[src/rtl/dafir.sv]
// dafir: four-tap bit-serial distributed-arithmetic FIR filter (8-bit signed in, 17-bit signed out).
// Define DAFIR_VALID_EN to add the y_valid strobe that marks each opy update.
module dafir #(
    parameter logic signed [7:0] H0 = 8'sd1,
    parameter logic signed [7:0] H1 = 8'sd2,
    parameter logic signed [7:0] H2 = 8'sd3,
    parameter logic signed [7:0] H3 = 8'sd4
) (
    input  logic        clk_bit,
    input  logic        rst_n,
    input  logic [7:0]  xnp1,
`ifdef DAFIR_VALID_EN
    output logic        y_valid,
`endif
    output logic [16:0] opy
);

    localparam int DATA_W = 8;
    localparam int LUT_W  = 10;
    localparam int ACC_W  = 18;

    logic [DATA_W-1:0]       t0_q, t1_q, t2_q, t3_q;
    logic [2:0]              bitcnt_q, bitcnt_d;
    logic signed [ACC_W-1:0] acc_q, acc_d;
    logic [16:0]             opy_q, opy_d;
    logic [3:0]              addr;
    logic signed [LUT_W-1:0] lut_v;
    logic signed [ACC_W-1:0] term;
    logic                    frame_end;

    // Coefficient-sum table: entry a is the sum of Hk for every set bit k of a.
    function automatic logic signed [LUT_W-1:0] lut_sum(input logic [3:0] a);
        logic signed [LUT_W-1:0] s;
        s = '0;
        if (a[0]) s = s + {{(LUT_W-8){H0[7]}}, H0};
        if (a[1]) s = s + {{(LUT_W-8){H1[7]}}, H1};
        if (a[2]) s = s + {{(LUT_W-8){H2[7]}}, H2};
        if (a[3]) s = s + {{(LUT_W-8){H3[7]}}, H3};
        return s;
    endfunction

    always_comb begin
        frame_end = (bitcnt_q == 3'd7);
        bitcnt_d  = bitcnt_q + 3'd1;
        addr      = {t3_q[bitcnt_q], t2_q[bitcnt_q], t1_q[bitcnt_q], t0_q[bitcnt_q]};
        lut_v     = lut_sum(addr);
        term      = {{(ACC_W-LUT_W){lut_v[LUT_W-1]}}, lut_v} << bitcnt_q;
        // Bit 7 carries the two's-complement sign weight, hence the subtraction.
        if (bitcnt_q == 3'd0) begin
            acc_d = term;
        end else if (frame_end) begin
            acc_d = acc_q - term;
        end else begin
            acc_d = acc_q + term;
        end
        opy_d = frame_end ? acc_d[16:0] : opy_q;
    end

    always_ff @(posedge clk_bit or negedge rst_n) begin
        if (!rst_n) begin
            bitcnt_q <= '0;
            acc_q    <= '0;
            opy_q    <= '0;
            t0_q     <= '0;
            t1_q     <= '0;
            t2_q     <= '0;
            t3_q     <= '0;
        end else begin
            bitcnt_q <= bitcnt_d;
            acc_q    <= acc_d;
            opy_q    <= opy_d;
            // Result above used the pre-shift taps; the new sample enters on the same edge.
            if (frame_end) begin
                t3_q <= t2_q;
                t2_q <= t1_q;
                t1_q <= t0_q;
                t0_q <= xnp1;
            end
        end
    end

    assign opy = opy_q;

`ifdef DAFIR_VALID_EN
    logic valid_q;

    always_ff @(posedge clk_bit or negedge rst_n) begin
        if (!rst_n) begin
            valid_q <= 1'b0;
        end else begin
            valid_q <= frame_end;
        end
    end

    assign y_valid = valid_q;
`endif

endmodule

[config.mk]
export PLATFORM = ihp-sg13g2
export DESIGN_NAME = dafir
export DESIGN_NICKNAME = d
export VERILOG_FILES = /design/src/rtl/dafir.sv
export SDC_FILE = /design/constraint.sdc
export NUM_CORES = 1
export LEC_CHECK = 0
export ABC_AREA = 1
export BUFFER_PORTS_ARGS = -buffer_cell sg13g2_buf_2
export CAP_MARGIN = 25
export CORE_UTILIZATION = 60
export DETAILED_ROUTE_END_ITERATION = 16
export HOLD_SLACK_MARGIN = 0.1
export PLACE_DENSITY = 0.82
export SYNTH_ARGS = -nofsm -noshare
export SYNTH_HDL_FRONTEND = slang
export SYNTH_SLANG_ARGS = --single-unit
[constraint.sdc]
create_clock -name clk_bit -period 5.7 [get_ports clk_bit]
set_clock_uncertainty 0.15 [all_clocks]
set_input_delay 0.285 -clock clk_bit [delete_from_list [all_inputs] [get_ports clk_bit]]
set_output_delay 0.285 -clock clk_bit [all_outputs]
set_load 0.01 [all_outputs]
==> impl_results.md, run 1 <==
- Placeable core region: 0.0113 mm²
- Clock sinks: 69
- Failing checks: max-fanout violations
- Net count after synthesis: 478
- Most used cell along the critical path: sg13g2_nand2_2
- # port buffers: 26
- Part of the Yosys area used for sequential elements: between 40% and 50%
- Ys Warns: 1
- CP Buf/Inv Count: 4
- Critical path's largest stage delay: approximately 0.24 ns
- CP delay by family, top: simple AND/OR/NAND/NOR gates
- TritonCTS clock tree: done
- Syn Inst Count: 468
- DR DRC count: 0
- Total of max-cap violations: 0
- Setup TNS: 0 ns
- Clk pwr share: 28.3%
- Final hold vios: 0
- Bufs on Longest Clock Path: 2
- Routed wirelength normalized by instance count: 21.3 µm
- PostCTS Resize Cnt: 0
- Antenna violations before repair: 0
- Overall power consumption: about 1200 µW
- Combinational fraction of design power: roughly 11%
- Netlist cell types: 32
- Global-route wire length before repair: around 19,000 µm
- Die outline width: about 140 µm
- Hold Path Stages: 2
- Routability cong.: 0.463
- Final Max Slew Viols: 0
- Setup repair after global routing missed its margin: no
- Fraction of final layout cells sized beyond drive strength 1: approximately 14%
- Pin count of the biggest net entering global routing: 17
- Via count of the first global-routing pass: 3,207
- Number of synthesized register bits: about 70
- Critical path startpoint category: register
- Initial DRT Pass Iterations: 4
- Number of diodes added for antenna fixing: 0
- Initial drt markers: ~230
- CTS Buf Count: 17
- Worst VDD drop: 1.78 mV
- Clk pin slew, worst setup/hold paths: 0.03 ns
- Peak clock frequency supported by timing: around 0.28 GHz
- Critical path data arrival time: 3.69 ns
- Filler cell count: 537
- Number of primary I/O pins: 27
- Most frequent standard cell in the layout excluding fill and tap cells: sg13g2_nand2_1
- Number of cells traversed by the worst register-to-register path: 33
- Power dissipated by switching net loads: 224 µW
- Tapcell Cnt: 0
- Y dimension of the die: approximately 140 µm
- P&R area growth vs syn: 12.7%
- Number of levels the H-tree was split into: 4
- Site Rows: 28
- Power density over cell area: about 160 mW/mm²
- Worst-path maximum fanout: 8
- Min-Delay Path Class: reg2reg
- Die Footprint: 0.0203 mm²
- Total setup violations reported at the end of the flow: 0
- Gr usage total: 8.37%
- Detailed-route via count: 3,218
- Status: finished with violations
- CP endpoint kind: register
- Share of the core filled with cells in the final layout: between 60 and 70%
- Critical path's slowest cell: sg13g2_nand2_2
- Clock Tree Root: sg13g2_buf_4
- Vias per cell: 5.88
- Critical setup path kind: reg2reg
- Insertion delay of the later-clocked pin in the worst-skew pair: ~0.33 ns
- Final period demand of the worst path: 3.61 ns
- Slew of the pin with the lowest slew margin: approximately 0.23 ns
- Net switching share of the total power: 18.1%
- Initial core utilization: 61.3%
- Data required time at the worst endpoint: ~5.8 ns
- Max-fanout violation count: 1
- NumNets Final: between 500 and 600
- Remaining antenna violation count: 0
- Number of stages on the worst setup path: 33
- Overflow after GRT: 0
- Sequential group share of total power: roughly three fifths
- Post-route clock period utilization: between 60% and 70%
- Most frequent cells in the layout: sg13g2_nand2_1, sg13g2_dfrbpq_1, sg13g2_nor2_1, sg13g2_inv_1
- Rel. slew slack: 91.0%
- Final routed wirelength across all metal layers: 11,700 µm
- Synth Cell Area: approximately 0.0069 mm²
- Post-detail-place hpwl: 8880 µm
- Average cell area after synthesis: 14.8 µm²
- Leakage power figure: about 0.27 µW
- Internal power: slightly above 1000 µW
[cell usage after synthesis (all sizes together)]
| cell | instances | area share (%) |
|---|---|---|
| and2 | 3 | 0.39 |
| or2 | 4 | 0.52 |
| a21oi | 34 | 4.5 |
| inv | 48 | 4.2 |
| xor2 | 3 | 0.63 |
| buf | 17 | 2.7 |
| nand3 | 31 | 4.0 |
| nand2b | 13 | 1.8 |
| dfrbpq | 69 | 49 |
| nor2 | 61 | 6.6 |
| nand4 | 1 | 0.16 |
| nor3 | 6 | 0.89 |
| and3 | 2 | 0.37 |
| mux2 | 16 | 4.2 |
| nor2b | 5 | 0.76 |
| o21ai | 32 | 4.2 |
| a21o | 3 | 0.55 |
| a22oi | 1 | 0.16 |
| xnor2 | 14 | 2.9 |
| nand2 | 105 | 12 |
[flip-flops by register name, indices dropped and copies added (netlist names)]
name      flops
acc_q        17
opy          17
t0_q          8
t1_q          8
t2_q          8
t3_q          8
bitcnt_q      3
[cell families after synthesis]
| logic type | after synthesis | synth area share [%] |
|---|---|---|
| AOI/OAI and AO/OA | 70 | 9.40 |
| buffers and inverters | 65 | 6.89 |
| muxes | 16 | 4.18 |
| xor gates and xnor gates | 17 | 3.55 |
| DFF | 69 | 48.6 |
| and+or+nand+nor | 231 | 27.3 |
[timing repair]
| item | CTS | global route |
|---|---|---|
| endpoints found under the setup margin | 0 | 0 |
| hold endpoints to repair | 10 | 0 |
| hold buffers | 9 | 0 |
| setup buffers | 0 | 0 |
[per-layer routing]
metal / GRT usage (%) / vias to the layer above / wire, µm
Metal2: 21.9 / 1443 / 6280
Metal3: 12.7 / 75 / 4960
Metal5: 0 / - / 0
Metal4: 0 / 0 / 423
Metal1: - / 1700 / -
[final cells by class]
class,instances,area [µm²],area share [%]
Clock buffer,17,392,5.00
Inverter,48,290,3.71
Multi-Input combinational cell,334,3090,39.4
Timing Repair Buffer,68,622,7.94
Clock inverter,11,59.9,0.764
Sequential cell,69,3380,43.1
[power by group through the flow]
stage | Combinational (µW) | Clock (µW) | Sequential, µW
after CTS | 143 | 358 | 750
after floorplan | 65.5 | 0 | 762
after detailed placement | 138 | 0 | 756
after global placement | 133 | 0 | 754
final | 141 | 350 | 749
after global routing | 157 | 380 | 755
[final timing paths]
path                                       start             endpoint  slack (ns)
min reg2reg                  t0_q[3]$_DFFE_PN0P_  t1_q[3]$_DFFE_PN0P_        0.14
max                        bitcnt_q[1]$_DFF_PN0_  opy[16]$_DFFE_PN0P_        2.09
min in group asynchronous                  rst_n   acc_q[1]$_DFF_PN0_        0.37
max reg2reg                bitcnt_q[1]$_DFF_PN0_  opy[16]$_DFFE_PN0P_        2.09
max in group asynchronous                  rst_n  opy[13]$_DFFE_PN0P_        4.28
min                          t0_q[3]$_DFFE_PN0P_  t1_q[3]$_DFFE_PN0P_        0.14
[worst reg2reg max path: cells and delay by family, from the launching register on]
| family | cells | stage delay [ns] |
|---|---|---|
| AOI/OAI and AO/OA | 3 | 0.36 |
| DFF | 1 | 0.22 |
| and+or+nand+nor | 26 | 2.39 |
| buffers and inverters | 4 | 0.39 |
[through the flow]
step,worst slack (ns),instances,instance area (µm²),hold slack (ns)
finish,2.09,547,7830,0.143
floorplan,2.83,468,6950,0.118
detailed placement,2.15,510,7240,0.128
CTS,2.13,547,7830,0.137
global route,1.73,547,7830,0.163
global placement,2.32,510,7240,0.122
Note: power is estimated with default switching activity, not from simulation.
==> run 2, diff against run 1 <==
Settings changed: CORE_UTILIZATION 60 to 54, PLACE_DENSITY 0.82 to 0.77.
Clock period 5.7 ns to 2.97 ns, I/O delays scaled along.
==> run 2 against run 1 <==
The run ends with max-fanout violations, negative setup slack unresolved. Setup slack worse by 2.3 ns. Cell area up 8.8%. Sequential share of layout area down 3.4 points. Sequential cell count unchanged. First-iteration DRC count down 7.9%. Power up 95%. Critical path type unchanged. Critical endpoint unchanged.
==> impl_results.md, run 2 (same netlist as run 1, synthesis figures left out) <==
- Placed inst area: approximately 0.0076 mm²
- TritonCTS clock tree: done
- Final Max Slew Viols: 0
- Most frequent standard cell in the layout excluding fill and tap cells: sg13g2_buf_1
- NumNets Final: 618
- Pin count of the biggest net entering global routing: 17
- Routed wirelength normalized by instance count: between 20 and 25 µm
- # port buffers: 26
- Via count of the first global-routing pass: roughly 3,500
- CP Buf/Inv Count: 3
- Max-fanout violation count: 1
- Pre-CTS WS: -0.216 ns
- Initial DRT Pass Iterations: 4
- Critical setup path kind: reg2reg
- Final hold vios: 0
- Worst-path maximum fanout: 6
- Post-detail-place hpwl: around 9100 µm
- Gr usage total: under 10%
- Total of max-cap violations: 0
- Final period demand of the worst path: 3.14 ns
- CTS Buf Count: 17
- Die outline width: 148 µm
- Routability cong.: roughly 0.47
- Data required time at the worst endpoint: 3.04 ns
- Site Rows: 29
- Initial drt markers: 211
- Overall power consumption: 2410 µW
- Rel. slew slack: between 80% and 90%
- Die Footprint: 0.0220 mm²
- DR DRC count: 0
- Most used cell along the critical path: sg13g2_nand2_2
- Setup repair after global routing missed its margin: yes
- Critical path startpoint category: register
- Most frequent cells in the layout: sg13g2_buf_1, sg13g2_nand2_1, sg13g2_dfrbpq_1, sg13g2_inv_1, sg13g2_nor2_1
- CP endpoint kind: register
- Vias per cell: 5.59
- Number of placed cells counting well taps: 553
- Failing checks: max-fanout violations, negative setup slack
- Critical path's slowest cell: sg13g2_dfrbpq_2
- Clk pin slew, worst setup/hold paths: 0.03 ns
- Initial core utilization: 56.2%
- Peak clock frequency supported by timing: 0.318 GHz
- Number of diodes added for antenna fixing: 0
- Share of the core filled with cells in the final layout: 68.9%
- Status: finished with violations
- Number of levels the H-tree was split into: 4
- Power density over cell area: about 280 mW/mm²
- Worst setup slack after layout: -0.174 ns
- Clock sinks: 69
- Final Non-Filler Cells: 617
- Final routed wirelength across all metal layers: 12,600 µm
- Critical path data arrival time: 3.21 ns
- P&R area growth vs syn: 22.6%
- Detailed-route via count: between 3,000 and 4,000
- Post-route clock period utilization: 106%
- Total setup violations reported at the end of the flow: 9
- Critical path's largest stage delay: 0.24 ns
- Area of all placed cells without fillers: 0.00852 mm²
- Fraction of final layout cells sized beyond drive strength 1: 19.0%
- Remaining antenna violation count: 0
- Overflow after GRT: 0
- Insertion delay of the later-clocked pin in the worst-skew pair: 0.34 ns
- Clock Tree Root: sg13g2_buf_4
- Worst VDD drop: between 4 and 5 mV
- Global-route wire length before repair: 20,900 µm
- Number of primary I/O pins: 27
- Slew of the pin with the lowest slew margin: 0.327 ns
- Tapcell Cnt: 0
- CP delay by family, top: simple AND/OR/NAND/NOR gates
- Placeable core region: 0.0124 mm²
- Leakage power figure: roughly 0.30 µW
- Bufs on Longest Clock Path: 2
- Antenna violations before repair: 0
- Min-Delay Path Class: reg2reg
- Y dimension of the die: 148 µm
## run 2: worst register-to-register path, delay by kind of cell, from the launching register on
family / cells / stage delay (ns)
simple gates: 27 / 2.07
xor+xnor: 1 / 0.14
buf+inv: 3 / 0.26
flops: 1 / 0.24
compound gates: 2 / 0.19
## run 2: routing by layer
layer   global-route usage, %  vias up  wire [µm]  share of wire, %
Metal1                      -     1835          -                 -
Metal2                   20.8     1541       6830                54
Metal3                   12.9       70       5470                43
Metal4                 0.0836        0        341               2.7
Metal5                      0        -          0                 0
## run 2: final timing paths
check,start,to,slack (ns),depth (start not counted)
setup / recovery,bitcnt_q[0]$_DFF_PN0_,opy[16]$_DFFE_PN0P_,-0.17,33
min in group asynchronous,rst_n,opy[5]$_DFFE_PN0P_,0.28,2
hold reg to reg,t1_q[7]$_DFFE_PN0P_,t2_q[7]$_DFFE_PN0P_,0.14,2
max in group asynchronous,rst_n,t3_q[5]$_DFFE_PN0P_,1.83,4
hold / removal,t1_q[7]$_DFFE_PN0P_,t2_q[7]$_DFFE_PN0P_,0.14,2
setup reg to reg,bitcnt_q[0]$_DFF_PN0_,opy[16]$_DFFE_PN0P_,-0.17,33
## run 2: where the power goes
part           total [µW]  switching (µW)  internal (µW)
sequential           1440            37.7           1400
clock                 683             266            417
combinational         294             146            148
## run 2: what timing repair did
action / 4_1_cts / 5_1_grt
cloned: 0 / 0
hold endpoints to repair: 11 / 0
hold buffers: 9 / 0
pin swaps: 20 / 23
setup buffers: 32 / 10
gates resized for setup: 17 / 20
endpoints found under the setup margin: 11 / 21
## run 2: through the flow
step / TNS (ns) / hold slack [ns]
2_1_floorplan: 0 / 0.0955
3_3_place_gp: -0.0104 / 0.124
3_5_place_dp: -1.52 / 0.127
4_1_cts: -0.806 / 0.137
5_1_grt: -4.48 / 0.154
6_report: -0.816 / 0.138
## run 2: area by class of cell
class                           instances  area (µm²)
Inverter                               48         290
Sequential cell                        69        3380
Clock buffer                           17         392
Timing Repair Buffer                  138        1190
Clock inverter                         11        59.9
Fill cell                             597        3840
Multi-Input combinational cell        334        3200
==> run 3, diff against run 2 <==
Settings changed: CORE_UTILIZATION 54 to 40, PLACE_DENSITY 0.77 to not set.
==> run 3 against run 2 <==
The flow still finishes with violations (max-fanout violations, negative setup slack). Clock power about the same. Non-clock buffer count up 20. Sequential share of layout area down 0.83 points. Critical path depth unchanged. Sequential cell count unchanged. Core utilization down 17 points. First-iteration DRC count up 17%. Via count up 2.6%. Largest power group unchanged. Combinational power about the same. Power up 0.14%. Cell area up 2.1%. Critical endpoint is now acc_q[16]$_DFF_PN0_. Wire length up 2.5%.
==> impl_results.md, run 3 (same netlist as run 1, synthesis figures left out) <==
- Max-fanout violation count: 1
- Status: finished with violations
- Global-route wire length before repair: 21,200 µm
- Number of levels the H-tree was split into: 4
- Worst setup slack after layout: -0.222 ns
- Worst-path maximum fanout: 6
- CP endpoint kind: register
- Failing checks: max-fanout violations, negative setup slack
- Most used cell along the critical path: sg13g2_nand2_2
- DR DRC count: 0
- Die Footprint: 0.0278 mm²
- Placeable core region: 0.0169 mm²
- Most frequent cells in the layout: sg13g2_buf_1, sg13g2_nand2_1, sg13g2_dfrbpq_1, sg13g2_nor2_1, sg13g2_inv_1
- Die outline width: approximately 170 µm
- Power density over cell area: 278 mW/mm²
- Initial drt markers: 247
- Initial DRT Pass Iterations: 4
- Rel. slew slack: 89.3%
- Setup repair after global routing missed its margin: yes
- Routability cong.: approximately 0.46
- NumNets Final: 638
- Vias per cell: 5.55
- Number of primary I/O pins: 27
- Setup TNS: -1.50 ns
- Most frequent standard cell in the layout excluding fill and tap cells: sg13g2_buf_1
- Bufs on Longest Clock Path: 2
- Y dimension of the die: 167 µm
- Metal3 wire length: 5690 µm
- Pin count of the biggest net entering global routing: 17
- Number of diodes added for antenna fixing: 0
- Overflow after GRT: 0
- Tapcell Cnt: 0
- Clock sinks: 69
- Critical path's largest stage delay: 0.22 ns
- Share of the core filled with cells in the final layout: 51.5%
- Critical setup path kind: reg2reg
- CTS Buf Count: 17
- Final hold vios: 0
- Post-route clock period utilization: 107%
- Internal power: slightly below 2000 µW
- Initial core utilization: 41.1%
- Post-detail-place hpwl: 9270 µm
- Sequential group share of total power: 59.5%
- Total length of routed Metal4 wires: roughly 460 µm
- Data required time at the worst endpoint: between 3 and 4 ns
- TritonCTS clock tree: done
- Top routing layer in use: Metal5
- Slew of the pin with the lowest slew margin: 0.268 ns
- P&R area growth vs syn: 25.2%
- Critical path data arrival time: 3.24 ns
- Final Max Slew Viols: 0
- Net switching share of the total power: between 10% and 20%
- Final routed wirelength across all metal layers: about 13,000 µm
- Power dissipated by switching net loads: between 400 and 500 µW
- Worst VDD drop: 3.38 mV
- # port buffers: 26
- Clock Tree Root: sg13g2_buf_4
- Routed wirelength normalized by instance count: ~20 µm
- Via count of the first global-routing pass: 3,564
- Total setup violations reported at the end of the flow: 11
- Site Rows: 34
- Critical path startpoint category: register
- Total of max-cap violations: 0
- Final period demand of the worst path: 3.19 ns
- Fraction of final layout cells sized beyond drive strength 1: 19.6%
- Leakage power figure: 0.561 µW
- Antenna violations before repair: 0
- Combinational fraction of design power: 12.2%
- Remaining antenna violation count: 0
- Min-Delay Path Class: reg2reg
- Gr usage total: about 6.5%
- Detailed-route via count: 3,534
- Clk pin slew, worst setup/hold paths: roughly 0.03 ns
- Peak clock frequency supported by timing: 0.313 GHz
- Insertion delay of the later-clocked pin in the worst-skew pair: 0.33 ns
- Clk pwr share: 28.3%
- Sum of routed wire segments on Metal2: 6790 µm
- Critical path's slowest cell: sg13g2_dfrbpq_2
run 3: changes by cell type in the layout (fill, tap and decap cells not counted), sizes merged:
cell / change
buf: +20
run 3: timing repair:
action	4_1_cts	5_1_grt
pin swaps	11	20
hold endpoints to repair	13	0
setup endpoints to repair	12	18
setup buffers	20	13
hold buffers	9	0
resized for setup	14	27
run 3: critical path: cells and delay by family, from the launching register on:
family          cells  cell delay, ns
simple gates       22            1.76
buf+inv             7            0.56
compound gates      4            0.38
flops               1            0.22
run 3: final cells by class:
cell class,instances,area [µm²]
Timing Repair Buffer,158,1340
Clock inverter,11,59.9
Multi-Input combinational cell,334,3230
Inverter,48,301
Clock buffer,17,392
Fill cell,989,8200
Sequential cell,69,3380
run 3: final timing paths:
kind	start	end	slack [ns]	cells past startpoint
max	bitcnt_q[0]$_DFF_PN0_	acc_q[16]$_DFF_PN0_	-0.22	33
max in group asynchronous	rst_n	opy[5]$_DFFE_PN0P_	1.65	5
min	t1_q[4]$_DFFE_PN0P_	t2_q[4]$_DFFE_PN0P_	0.14	2
min reg2reg	t1_q[4]$_DFFE_PN0P_	t2_q[4]$_DFFE_PN0P_	0.14	2
max reg2reg	bitcnt_q[0]$_DFF_PN0_	acc_q[16]$_DFF_PN0_	-0.22	33
min in group asynchronous	rst_n	t0_q[5]$_DFFE_PN0P_	0.28	2
run 3: per-layer routing:
metal   track usage, %  up-vias
Metal1               -     1881
Metal2            16.3     1572
Metal3            10.4       79
Metal4          0.0491        2
Metal5               0        -
run 3: power by group through the flow:
| stage | clock, µW | sequential [µW] | combinational (µW) |
|---|---|---|---|
| global route | 746 | 1450 | 330 |
| detailed placement | 0 | 1450 | 278 |
| finish | 684 | 1440 | 296 |
| floorplan | 0 | 1460 | 126 |
| global placement | 0 | 1450 | 274 |
| CTS | 701 | 1440 | 293 |
run 3: metrics by stage:
step / hold WS [ns] / power, µW / setup WS, ns / area (µm²) / cells
floorplan: 0.0955 / 1590 / 0.0959 / 6950 / 468
global placement: 0.125 / 1720 / -0.0446 / 7700 / 570
detailed placement: 0.125 / 1730 / -0.205 / 7700 / 570
CTS: 0.137 / 2430 / -0.0582 / 8510 / 627
global route: 0.160 / 2530 / -0.415 / 8700 / 637
finish: 0.136 / 2420 / -0.222 / 8700 / 637
